===== src/rtl/lt100_bus_arbiter.sv =====
// ============================================================================
// lt100_bus_arbiter : two-master arbiter for the Little Timmy 100 common bus,
// round-robin or fixed priority. Optional watchdog: `define ARB_TIMEOUT_EN
// Revision: 1.0
// ============================================================================
`default_nettype none

module lt100_bus_arbiter #(
    parameter int ADDR_WIDTH     = 32,
    parameter int DATA_WIDTH     = 32,
    parameter int ROUND_ROBIN    = 1,
    parameter int TIMEOUT_CYCLES = 255
) (
    input  logic                    clk,
    input  logic                    rst_n,
    input  logic                    m0_enable,
    input  logic                    m0_wr_en,
    input  logic [ADDR_WIDTH-1:0]   m0_addr,
    input  logic [DATA_WIDTH-1:0]   m0_i_data,
    input  logic [DATA_WIDTH/8-1:0] m0_be,
    output logic                    m0_ready,
    output logic [DATA_WIDTH-1:0]   m0_o_data,
    output logic                    m0_bus_err,
    input  logic                    m1_enable,
    input  logic                    m1_wr_en,
    input  logic [ADDR_WIDTH-1:0]   m1_addr,
    input  logic [DATA_WIDTH-1:0]   m1_i_data,
    input  logic [DATA_WIDTH/8-1:0] m1_be,
    output logic                    m1_ready,
    output logic [DATA_WIDTH-1:0]   m1_o_data,
    output logic                    m1_bus_err,
    output logic                    s_enable,
    output logic                    s_wr_en,
    output logic [ADDR_WIDTH-1:0]   s_addr,
    output logic [DATA_WIDTH-1:0]   s_i_data,
    output logic [DATA_WIDTH/8-1:0] s_be,
    input  logic                    s_ready,
    input  logic [DATA_WIDTH-1:0]   s_o_data,
    input  logic                    s_bus_err,
    output logic [1:0]              grant
);

    localparam logic [1:0] ST_IDLE = 2'd0;
    localparam logic [1:0] ST_BUSY = 2'd1;
    localparam logic [1:0] ST_DONE = 2'd2;

    logic [1:0] state;
    logic [1:0] next_state;
    logic       owner;        // 0 = M0, 1 = M1
    logic       next_owner;
    logic       last_owner;
    logic       own_en;
    logic       capture;
    logic       timeout_hit;
    logic       release_bus;

    assign own_en = owner ? m1_enable : m0_enable;

`ifdef ARB_TIMEOUT_EN
    localparam int CNT_W = ($clog2(TIMEOUT_CYCLES + 1) > 8) ? $clog2(TIMEOUT_CYCLES + 1) : 8;

    logic [CNT_W-1:0] busy_cnt;

    // Counter reads 0 in the first BUSY cycle, so the limit lands on cycle TIMEOUT_CYCLES.
    always_ff @(posedge clk or negedge rst_n) begin
        if (!rst_n) begin
            busy_cnt <= '0;
        end else if (state == ST_BUSY) begin
            busy_cnt <= busy_cnt + 1'b1;
        end else begin
            busy_cnt <= '0;
        end
    end

    assign timeout_hit = (state == ST_BUSY) && own_en && !s_ready &&
                         (busy_cnt == CNT_W'(TIMEOUT_CYCLES - 1));
`else
    if (TIMEOUT_CYCLES < 0) begin : g_timeout_unused
    end

    assign timeout_hit = 1'b0;
`endif

    always_ff @(posedge clk or negedge rst_n) begin
        if (!rst_n) begin
            state <= ST_IDLE;
            owner <= 1'b0;
        end else begin
            state <= next_state;
            owner <= next_owner;
        end
    end

    always_comb begin
        next_state  = state;
        next_owner  = owner;
        capture     = 1'b0;
        release_bus = 1'b0;
        case (state)
            ST_IDLE: begin
                if (m0_enable || m1_enable) begin
                    next_state = ST_BUSY;
                    if (m0_enable && m1_enable) begin
                        next_owner = (ROUND_ROBIN != 0) ? ~last_owner : 1'b0;
                    end else begin
                        next_owner = m1_enable;
                    end
                end
            end
            ST_BUSY: begin
                // Abort outranks both completion and timeout.
                if (!own_en) begin
                    next_state = ST_IDLE;
                end else if (s_ready) begin
                    capture    = 1'b1;
                    next_state = ST_DONE;
                end else if (timeout_hit) begin
                    next_state = ST_DONE;
                end
            end
            ST_DONE: begin
                if (!own_en) begin
                    release_bus = 1'b1;
                    next_state  = ST_IDLE;
                end
            end
            default: begin
                next_state = ST_IDLE;
            end
        endcase
    end

    always_comb begin
        s_enable = (state == ST_BUSY) && own_en;
        grant    = 2'b00;
        if (state == ST_BUSY || state == ST_DONE) begin
            grant = owner ? 2'b10 : 2'b01;
        end
        if ((state != ST_IDLE) && owner) begin
            s_wr_en  = m1_wr_en;
            s_addr   = m1_addr;
            s_i_data = m1_i_data;
            s_be     = m1_be;
        end else begin
            s_wr_en  = m0_wr_en;
            s_addr   = m0_addr;
            s_i_data = m0_i_data;
            s_be     = m0_be;
        end
    end

    always_ff @(posedge clk or negedge rst_n) begin
        if (!rst_n) begin
            last_owner <= 1'b1;
            m0_ready   <= 1'b0;
            m0_o_data  <= '0;
            m0_bus_err <= 1'b0;
            m1_ready   <= 1'b0;
            m1_o_data  <= '0;
            m1_bus_err <= 1'b0;
        end else begin
            if (capture || timeout_hit) begin
                last_owner <= owner;
                if (owner) begin
                    m1_ready   <= 1'b1;
                    m1_o_data  <= capture ? s_o_data : '0;
                    m1_bus_err <= capture ? s_bus_err : 1'b1;
                end else begin
                    m0_ready   <= 1'b1;
                    m0_o_data  <= capture ? s_o_data : '0;
                    m0_bus_err <= capture ? s_bus_err : 1'b1;
                end
            end
            if (release_bus) begin
                m0_ready <= 1'b0;
                m1_ready <= 1'b0;
            end
        end
    end

endmodule

`default_nettype wire


===== config.mk =====
export PLATFORM = ihp-sg13g2
export DESIGN_NAME = lt100_bus_arbiter
export DESIGN_NICKNAME = d
export VERILOG_FILES = /design/src/rtl/lt100_bus_arbiter.sv
export SDC_FILE = /design/constraint.sdc
export NUM_CORES = 1
export LEC_CHECK = 0
export ABC_CLOCK_PERIOD_IN_PS = 1200
export BUFFER_PORTS_ARGS = -buffer_cell sg13g2_buf_2
export CORE_AREA = 20 20 156 186
export CTS_CLUSTER_DIAMETER = 200
export DETAILED_ROUTE_END_ITERATION = 6
export DIE_AREA = 0 0 176 206
export PLACE_DENSITY_LB_ADDON = 0.3
export SYNTH_ARGS = -nofsm -noshare
export SYNTH_HDL_FRONTEND = slang
export SYNTH_SLANG_ARGS = --single-unit
export TNS_END_PERCENT = 50

===== constraint.sdc =====
create_clock -name clk -period 1.2 [get_ports clk]
set_clock_uncertainty 0.15 [all_clocks]
set_input_delay 0.24 -clock clk [delete_from_list [all_inputs] [get_ports clk]]
set_output_delay 0.24 -clock clk [all_outputs]
set_load 0.005 [all_outputs]

# [After elaboration in Yosys (flattened, before gate mapping)]
# Index checks and enable logic that the tools add are counted.
[word_totals] register_bits=72 latch_bits=0 mem_bits_rw=0 rom_bits=0 in_bits=176 wordCells=56 n_memories=0
[op_classes] n_addsub=0 n_mul=0 div_mod_pow=0 order_cmp=0 eq_ne=6 shift=0 n_mux=24 n_bitwise=2 reduce_logical=15
[ops] op="$mux 32" count=2
[ops] op="$mux 1" count=14
[ops] op="$mux 2" count=6
[ops] op="$reduce_and 2->1" count=5
[ops] op="$pmux 2 s3" count=1
[ops] op="$reduce_bool 2->1" count=3
[ops] op="$mux 4" count=1
[ops] op="$ne 2x2->1 const B" count=2
[ops] op="$logic_and 1x1->1" count=3
[ops] op="$ne 3x3->1 const B" count=1
[ops] op="$reduce_and 3->1" count=1
[ops] op="$eq 2x1->1 const B" count=1
[ops] op="$eq 2x2->1 const B" count=1
[ops] op="$logic_not 2->1" count=1
[ops] op="$logic_or 1x1->1" count=2
[ops] op="$ne 2x1->1 const B" count=1
[ops] op="$not 1->1" count=2

# [Depth between registers and ports, before layout]
# Gate-level depths: netlist of the first run.
[depth] depth_word=5 mapped_depth=6 depth_no_buf=3

# [Least setup slack after synthesis of the first run]
# Ideal clock, no wire load.
[synth_timing] path_kind="flip-flop to output port" start="register state[0]" end="output port s_addr[16]" t_arrival_ps=796 required_time_ps=810 path_slack_ps=14 path_stages_with_launch=7 path_cell_list="dfrbpq_1 or2_2 nand2_1 buf_2 buf_8 buf_8 mux2_1"
[synth_between] elab_chain_len=3
[synth_lines] element="from (decl)" line_no="47" source="logic [1:0] state;"
[synth_lines] element="from (signal assigned)" line_no="89" source="state <= next_state;"
[synth_lines] element="$reduce_bool 2->1" line_no="139" source="if ((state != ST_IDLE) && owner) begin"
[synth_lines] element="$logic_and 1x1->1" line_no="139"
[synth_lines] element="$mux 32" line_no="139"
[synth_lines] element="to (decl)" line_no="34" source="output logic [ADDR_WIDTH-1:0] s_addr,"
# No other way between the ends.

# [Final worst setup path of the first run]
[layout_timing] start="register state[1]" end="output port s_i_data[18]"
[layout_between] elab_chain_len=3
[layout_lines] element="$reduce_bool 2->1" line_no="139"
[layout_lines] element="$logic_and 1x1->1" line_no="139"
[layout_lines] element="$mux 32" line_no="139"
[layout_lines] element="to (decl)" line_no="35" source="output logic [DATA_WIDTH-1:0] s_i_data,"
# No other way between the ends.

==> impl_results.md, run 1 <==
* Well tap count at 0
* First-pass GRT wire length at 32.7 mm
* Commonest cells after routing, fill and taps aside: buf_2, mux2_1, dfrbpq_1
* Final nets at 842
* First-pass detailed-route iteration total at 4
* CP arrival at 1160 ps
* Initial Utilization at 0.296
* Die area at 36,300 µm²
* WS Path Type: reg2out
* DRC at 0
* H-tree Lvls at 4
* Max-Cap Viols at 0
* Dpl cells at 609
* Post-Route Utilization at 0.521
* Multi-input logic area at 2740 µm²
* Max Root-Sink Buffers at 2
* Startpoint Class: register
* Most common cell after layout, fill and taps aside: buf_2
* Mapped Nets at 432
* PnR Total Power at 13,500 µW
* CP peak stage delay at 180 ps
* Reg2Reg Depth at 7
* Hold Crit Depth at 2
* Placer Congestion at 0.681
* Share of cells above drive strength 1 at 0.567
* Fin crit period at 1550 ps
* IO Count at 316
* Post-synthesis sequential area ratio at 0.539
* Worst-Margin Slew at 219 ps
* Worst setup margin at -348 ps
* Via density at 5.26
* Unrepaired setup endpoints after global routing: true
* WP buf/inv at 4
* Register area at 3530 µm²
* R2r setup slk at -90 ps
* Status: finished, violations left
* Largest net degree at the start of global routing at 17
* Worst-path clk slew at 30 ps
* Sinks on the clock net at 72
* CP endpoint kind: output pin
* Vias in the first global route at 3,931
* CTS tree: done
* Mean Syn Cell Area at 25.6 µm²
* Global route total overflow at 0
* Finished Layout Cells at 672
* Placeable Area at 22,100 µm²
* # setup viols final at 135
* Initial antenna violation count at 0
* Pleak at 0.785 µW
* CP Cell Sequence: or2_2 -> nand2_2 -> buf_8 -> buf_16 -> buf_1 -> mux2_1 -> buf_2
* Failing checks: max-fanout violations, negative setup slack
* Syn-to-layout area delta at 75.9%
* Die X at 176 µm
* Synth cell types at 19
* Rows at 43
* Hold Crit Start: s_o_data[15]
* WL per Instance at 34.8 µm
* Largest delay share family, worst path: buffers and inverters
* Reg2reg start: state[0]
* Slew HR at 0.912
* First DRT Iteration DRCs at 131
* Hold worst-path end: m1_o_data[15]
* Tot GR Track Use at 0.0850
* Synth Cell Area at 6550 µm²
* VDD IR max at 0.0114 V
* Worst path required time at 810 ps
* Skew-Pair Late Insertion Delay at 280 ps
* Max Fclk at 0.646 GHz
* Slew Limit Fails at 0
* Vias at 3,532
* Port Buffers at 315
* Final ANT Viol Nets at 0
* Hold Path Class: in2reg
* Post-Syn Instances at 256
* PwrDens at 1170 nW/µm²
* Ys Warns at 1
* Filler Cell Count at 1,186
* Hold Violations, Final at 0
* Cts bufs inserted at 17
* Final WL at 23.4 mm
* Post-DP HPWL at 19.9 mm
* Worst-path fanout max at 8
* Max-fanout violation count at 1
* Diodes inserted at 0
* Synth Register Bits at 72
* Die H at 206 µm
* Root buffer cell: buf_8
* Tcrit/Tclk final at 1.29
* CP max stage cell: dfrbpq_2
* RR Endpoint: m0_o_data[0]
[timing repair]
action                                 4_1_cts  5_1_grt
endpoints found under the hold margin       57        1
pin swaps                                    1        1
setup endpoints to repair                  136      138
hold buffers                                31        1
resized for setup                           16       10
setup buffers                                3        3
[through the flow]
step / TNS [ps] / worst slack [ps] / cell area [µm²] / hold WS, ps
after floorplan: 0 / 14.2 / 6550 / 109
after global placement: -4740 / -77.5 / 9910 / 129
after detailed placement: -9430 / -298 / 9920 / 130
after CTS: -26540 / -346 / 11400 / 1.27
after global routing: -31860 / -390 / 11500 / 7.20
final: -25330 / -348 / 11500 / 21.2
[worst max path at each step]
stage | startpoint | endpoint | slack [ps] | depth (start not counted)
6_report | state[1] | s_i_data[18] | -350 | 7
5_1_grt | state[1] | s_addr[12] | -390 | 7
4_1_cts | state[0] | s_addr[12] | -350 | 7
3_5_place_dp | state[0] | s_addr[12] | -300 | 7
3_3_place_gp | s_ready | m1_o_data[29] | -80 | 6
2_1_floorplan | state[0] | s_addr[16] | 10 | 6
[metal layers]
| metal | share of wire | wire, µm | GRT usage |
|---|---|---|---|
| Metal4 | 0.027 | 621 | 0.00176 |
| Metal2 | 0.53 | 12500 | 0.215 |
| Metal5 | 0.00094 | 22 | 0.000291 |
| Metal3 | 0.44 | 10200 | 0.133 |
[flip-flops by register name, indices dropped and copies added, names as in the netlist]
signal      flops
state           2
m0_bus_err      1
m1_bus_err      1
last_owner      1
m1_ready        1
owner           1
m1_o_data      32
m0_o_data      32
m0_ready        1
[area by class of cell]
| class | instances | share of cell area |
|---|---|---|
| clock buffer | 17 | 0.0651 |
| clock inverter | 8 | 0.00378 |
| inverter | 5 | 0.00236 |
| multi-input combinational | 163 | 0.238 |
| sequential | 72 | 0.306 |
| timing repair buffer | 407 | 0.384 |
[where the power goes]
group / internal, µW / total (µW) / switching (µW)
registers: 4870 / 5270 / 404
clock network: 2010 / 2830 / 816
logic: 3540 / 5390 / 1860
total: 10400 / 13500 / 3080
[cells in the mapped netlist]
cell | n | area share
o21ai_1 | 6 | 0.0083
mux2_1 | 133 | 0.37
buf_8 | 8 | 0.029
nand3b_1 | 1 | 0.0019
a21oi_1 | 2 | 0.0028
or2_2 | 1 | 0.0017
nor2_1 | 2 | 0.0022
dfrbpq_1 | 72 | 0.54
nor2b_1 | 3 | 0.0042
nand2_1 | 2 | 0.0022
nor2_2 | 1 | 0.0017
buf_2 | 6 | 0.0083
and2_1 | 3 | 0.0042
or2_1 | 1 | 0.0014
mux2_2 | 3 | 0.0091
a22oi_1 | 1 | 0.0017
inv_1 | 5 | 0.0042
buf_4 | 2 | 0.0044
nand2b_1 | 4 | 0.0055
[logic make-up after synthesis]
| family | after synthesis | share of synthesized area |
|---|---|---|
| buffers and inverters | 21 | 0.0457 |
| flip-flops | 72 | 0.539 |
| multiplexers | 136 | 0.378 |
| AND/OR/NAND/NOR | 18 | 0.0249 |
| AO/OA/AOI/OAI | 9 | 0.0127 |
Power figures use the tool's default switching activity.
==> run 2, diff against run 1 <==
--- a/config.mk
+++ b/config.mk
@@ -5,12 +5,12 @@
 export SDC_FILE = /design/constraint.sdc
 export NUM_CORES = 1
 export LEC_CHECK = 0
-export ABC_CLOCK_PERIOD_IN_PS = 1200
+export ABC_CLOCK_PERIOD_IN_PS = 1960
 export BUFFER_PORTS_ARGS = -buffer_cell sg13g2_buf_2
-export CORE_AREA = 20 20 156 186
+export CORE_AREA = 20 20 169 172
 export CTS_CLUSTER_DIAMETER = 200
 export DETAILED_ROUTE_END_ITERATION = 6
-export DIE_AREA = 0 0 176 206
+export DIE_AREA = 0 0 189 192
 export PLACE_DENSITY_LB_ADDON = 0.3
 export SYNTH_ARGS = -nofsm -noshare
 export SYNTH_HDL_FRONTEND = slang
==> constraint.sdc (replaced) <==
create_clock -name clk -period 1.96 [get_ports clk]
set_clock_uncertainty 0.15 [all_clocks]
set_input_delay 0.392 -clock clk [delete_from_list [all_inputs] [get_ports clk]]
set_output_delay 0.392 -clock clk [all_outputs]
set_load 0.005 [all_outputs]
==> run 2 against run 1 <==
The flow finishes with violations (max-fanout violations). Clock-buffer cell count did not move. Core utilization fell by 5.3 points. Worst setup slack improved by 490 ps. First-iteration DRC count rose by 24%. Highest routed layer unchanged.
==> impl_results.md, run 2 (same netlist as run 1, synthesis figures left out) <==
* CP arrival at 1270 ps
* Sinks on the clock net at 72
* Vias at 3,348
* Worst-path clk slew at 30 ps
* Initial antenna violation count at 0
* Well tap count at 0
* Skew-Pair Late Insertion Delay at 290 ps
* Hold Path Class: reg2reg
* Worst setup margin at 145 ps
* Biggest registers after layout: m0_o_data: 32 flops, m1_o_data: 32 flops, state: 2 flops
* Diodes inserted at 0
* Via density at 5.42
* IO Count at 316
* Startpoint Class: register
* Hold Crit Depth at 1
* Dpl cells at 593
* WS Path Type: reg2out
* Failing checks: max-fanout violations
* Port Buffers at 315
* Worst path required time at 1420 ps
* # hold bufs at CTS at 0
* Final nets at 788
* Final WL at 23.8 mm
* Global route total overflow at 0
* Wl on Metal2 at 13.6 mm
* Status: finished, violations left
* Largest net degree at the start of global routing at 17
* Setup TNS Final at 0 ps
* Placer Congestion at 0.645
* H-tree Lvls at 4
* Slew Limit Fails at 0
* Hold worst-path end: state[0]
* Commonest cells after routing, fill and taps aside: buf_2, mux2_1, dfrbpq_1
* Finished Layout Cells at 618
* Worst-path fanout max at 8
* Metal4 wire len at 807 µm
* Die area at 36,300 µm²
* Pleak at 0.819 µW
* Slew HR at 0.899
* # setup viols final at 0
* Post-DP HPWL at 20.8 mm
* Tcrit/Tclk final at 0.926
* DRC at 0
* Worst-Margin Slew at 253 ps
* R2r setup slk at 530 ps
* Vias in the first global route at 3,769
* First-pass GRT wire length at 33.2 mm
* Final ANT Viol Nets at 0
* Placeable Area at 21,900 µm²
* VDD IR max at 0.00627 V
* First DRT Iteration DRCs at 163
* Die H at 192 µm
* Metal3 wire len at 9.33 mm
* Max Root-Sink Buffers at 2
* Hold Violations, Final at 0
* Hold Crit Start: state[1]
* Root buffer cell: buf_8
* Place WS at 265 ps
* Die X at 189 µm
* PwrDens at 748 nW/µm²
* Cts bufs inserted at 17
* Max Fclk at 0.551 GHz
* Fin crit period at 1820 ps
* Reg2reg start: state[1]
* WL per Instance at 38.5 µm
* Initial Utilization at 0.298
* First-pass detailed-route iteration total at 6
* CTS tree: done
* CP endpoint kind: output pin
* Share of cells above drive strength 1 at 0.573
* RR Endpoint: m0_o_data[22]
* Most common cell after layout, fill and taps aside: buf_2
* Reg2Reg Depth at 5
* Max-fanout violation count at 1
* Tot GR Track Use at 0.0868
* Max-Cap Viols at 0
* Unrepaired setup endpoints after global routing: false
* Rows at 39
* Syn-to-layout area delta at 56.9%
## run 2: final cells by class
type                       count  area (µm²)
clock buffer                  17         749
clock inverter                 8        43.5
fill                        1267       11700
inverter                       5        27.2
multi-input combinational    163        2720
sequential                    72        3530
timing repair buffer         353        3200
## run 2: worst max-delay path, stage by stage (launching register included)
cell	delay (ps)
dfrbpq_1	200
or2_2	160
nand2_2	80
buf_2	110
buf_2	150
mux2_1	190
buf_2	90
## run 2: how the worst max path moves through the flow
stage / start / endpoint / slack, ps / cells past startpoint
6_report: state[1] / s_be[1] / 140 / 6
5_1_grt: state[0] / s_addr[19] / 40 / 6
4_1_cts: state[0] / s_addr[16] / 20 / 6
3_5_place_dp: state[1] / s_be[2] / 270 / 6
3_3_place_gp: s_ready / m0_o_data[16] / 320 / 6
2_1_floorplan: state[0] / s_addr[16] / 620 / 6
## run 2: through the flow
stage          instance area (µm²)   util  power, µW  hold slack (ps)
2_1_floorplan                 6550      -       4610              109
3_3_place_gp                  9470  0.432       5910              121
3_5_place_dp                  9470  0.432       5960              141
4_1_cts                      10300  0.468       7750              131
5_1_grt                      10300  0.468       8040              117
6_report                     10300  0.468       7680              150
## run 2: where the power goes
| part | switching (µW) | internal (µW) | total (µW) |
|---|---|---|---|
| registers | 258 | 2980 | 3240 |
| clock network | 522 | 1230 | 1750 |
| logic | 1010 | 1680 | 2690 |
| total | 1790 | 5890 | 7680 |
## run 2: metal layers
layer | share of wire | global-route usage | up-vias
Metal1 | - | - | 1689
Metal2 | 0.57 | 0.231 | 1579
Metal3 | 0.39 | 0.122 | 76
Metal4 | 0.034 | 0.00711 | 4
Metal5 | 0.0051 | 0.00172 | -
## run 2: timing repair
item	4_1_cts	5_1_grt
setup endpoints to repair	7	36
setup buffers	0	0
gates resized for setup	1	4
==> run 3, diff against run 2 <==
--- a/config.mk
+++ b/config.mk
@@ -7,10 +7,10 @@
 export LEC_CHECK = 0
 export ABC_CLOCK_PERIOD_IN_PS = 1960
 export BUFFER_PORTS_ARGS = -buffer_cell sg13g2_buf_2
-export CORE_AREA = 20 20 169 172
+export CORE_AREA = 20 20 154 190
 export CTS_CLUSTER_DIAMETER = 200
 export DETAILED_ROUTE_END_ITERATION = 6
-export DIE_AREA = 0 0 189 192
+export DIE_AREA = 0 0 174 210
 export PLACE_DENSITY_LB_ADDON = 0.3
 export SYNTH_ARGS = -nofsm -noshare
 export SYNTH_HDL_FRONTEND = slang
==> run 3 against run 2 <==
The run still ends with max-fanout violations unresolved. Critical path depth shrank 1. Register-to-register slack gained 30 ps. Non-clock buffer count shrank 4. Sequential power is essentially flat. Clock power is essentially flat. Via count shrank 3.8%. First-iteration DRC count shrank 35%. Critical endpoint is now s_i_data[30].
==> impl_results.md, run 3 (same netlist as run 1, synthesis figures left out) <==
* Root buffer cell: buf_8
* WL per Instance at 36.1 µm
* CP arrival at 1290 ps
* Hold Path Class: in2reg
* CTS tree: done
* DRC at 0
* Sinks on the clock net at 72
* First DRT Iteration DRCs at 106
* Critical Path Start: state[1]
* Reg2reg start: state[1]
* Crit path capture: s_i_data[30]
* R2r setup slk at 560 ps
* Most common cell after layout, fill and taps aside: buf_2
* Die X at 174 µm
* # setup viols final at 0
* Vias at 3,222
* Commonest cells after routing, fill and taps aside: buf_2, mux2_1, dfrbpq_1
* Setup TNS Final at 0 ps
* Pleak at 0.841 µW
* Tcrit/Tclk final at 0.935
* Final nets at 784
* Worst-Margin Slew at 241 ps
* Well tap count at 0
* Worst path required time at 1420 ps
* Vias in the first global route at 3,638
* Diodes inserted at 0
* Unrepaired setup endpoints after global routing: false
* Skew-Pair Late Insertion Delay at 290 ps
* Finished Layout Cells at 614
* H-tree Lvls at 4
* Max Root-Sink Buffers at 2
* Status: finished, violations left
* Placer Congestion at 0.732
* Die H at 210 µm
* Port Buffers at 315
* Die area at 36,500 µm²
* Initial Utilization at 0.295
* Slew Limit Fails at 0
* Share of cells above drive strength 1 at 0.573
* First-pass GRT wire length at 31.3 mm
* Syn-to-layout area delta at 56.2%
* Rows at 44
* Startpoint Class: register
* Placeable Area at 22,200 µm²
* RR Endpoint: m1_o_data[1]
* PnR Total Power at 7600 µW
* Worst-path clk slew at 30 ps
* Global route total overflow at 0
* Max-fanout violation count at 1
* First-pass detailed-route iteration total at 4
* Biggest registers after layout: m0_o_data: 32 flops, m1_o_data: 32 flops, state: 2 flops
* # hold bufs at CTS at 0
* CP endpoint kind: output pin
* Largest net degree at the start of global routing at 17
* Filler Cell Count at 1,270
* Final hold slack at 148 ps
* Cts bufs inserted at 17
* Slew HR at 0.904
* Post-DP HPWL at 19.4 mm
* Register area at 3530 µm²
* Worst-path fanout max at 8
* Fin crit period at 1830 ps
* Dpl cells at 589
* IO Count at 316
* PwrDens at 744 nW/µm²
* VDD IR max at 0.00607 V
* Hold Violations, Final at 0
* Final ANT Viol Nets at 0
* Via density at 5.25
* Final WL at 22.2 mm
* Multi-input logic area at 2720 µm²
* Reg2Reg Depth at 5
* Initial antenna violation count at 0
* Max-Cap Viols at 0
* WS Path Type: reg2out
* Failing checks: max-fanout violations
* Tot GR Track Use at 0.0807
* Max Fclk at 0.546 GHz
-- run 3: cell types whose count changed in the layout (fill, tap and decap cells not counted) --
| cell | delta |
|---|---|
| buf_1 | -2 |
| buf_8 | -1 |
| buf_2 | -1 |
-- run 3: worst min path at each step --
stage / cells after the start / startpoint / to / slack (ps)
2_1_floorplan: 1 / state[1] / state[0] / 110
3_3_place_gp: 1 / state[1] / state[0] / 120
3_5_place_dp: 1 / state[1] / state[0] / 140
4_1_cts: 2 / s_o_data[17] / m0_o_data[17] / 120
5_1_grt: 2 / s_o_data[22] / m0_o_data[22] / 120
6_report: 2 / s_o_data[17] / m0_o_data[17] / 150
-- run 3: layout make-up --
| class | instances | share of cell area |
|---|---|---|
| timing repair buffer | 349 | 0.309 |
| inverter | 5 | 0.00266 |
| multi-input combinational | 163 | 0.266 |
| clock inverter | 8 | 0.00426 |
| clock buffer | 17 | 0.0733 |
| sequential | 72 | 0.345 |
-- run 3: report_power, final --
group	total, µW	switching, µW	internal [µW]
combinational	2650	998	1650
clock	1720	493	1230
sequential	3230	251	2980
-- run 3: timing repair --
item,in CTS,in global routing
setup endpoints to repair,0,41
endpoints found under the hold margin,0,0
resized for setup,0,1
setup buffers,0,0
-- run 3: through the flow --
| stage | area, µm² | setup slack (ps) | utilization |
|---|---|---|---|
| global route | 10200 | 18.3 | 0.461 |
| global placement | 9430 | 331 | 0.425 |
| CTS | 10200 | 35.7 | 0.461 |
| finish | 10200 | 127 | 0.461 |
| floorplan | 6550 | 622 | - |
| detailed placement | 9430 | 306 | 0.425 |
-- run 3: layer usage --
| metal | GRT usage | wire [µm] | part of all wire |
|---|---|---|---|
| Metal3 | 0.131 | 10200 | 0.46 |
| Metal5 | 0 | 0 | 0 |
| Metal2 | 0.199 | 11700 | 0.53 |
| Metal4 | 0 | 253 | 0.011 |
-- run 3: critical path: stages (launching register included) --
cell and delay (ps):
dfrbpq_1 200, or2_2 160, nand2_2 90, buf_1 250, mux2_1 220, buf_2 90
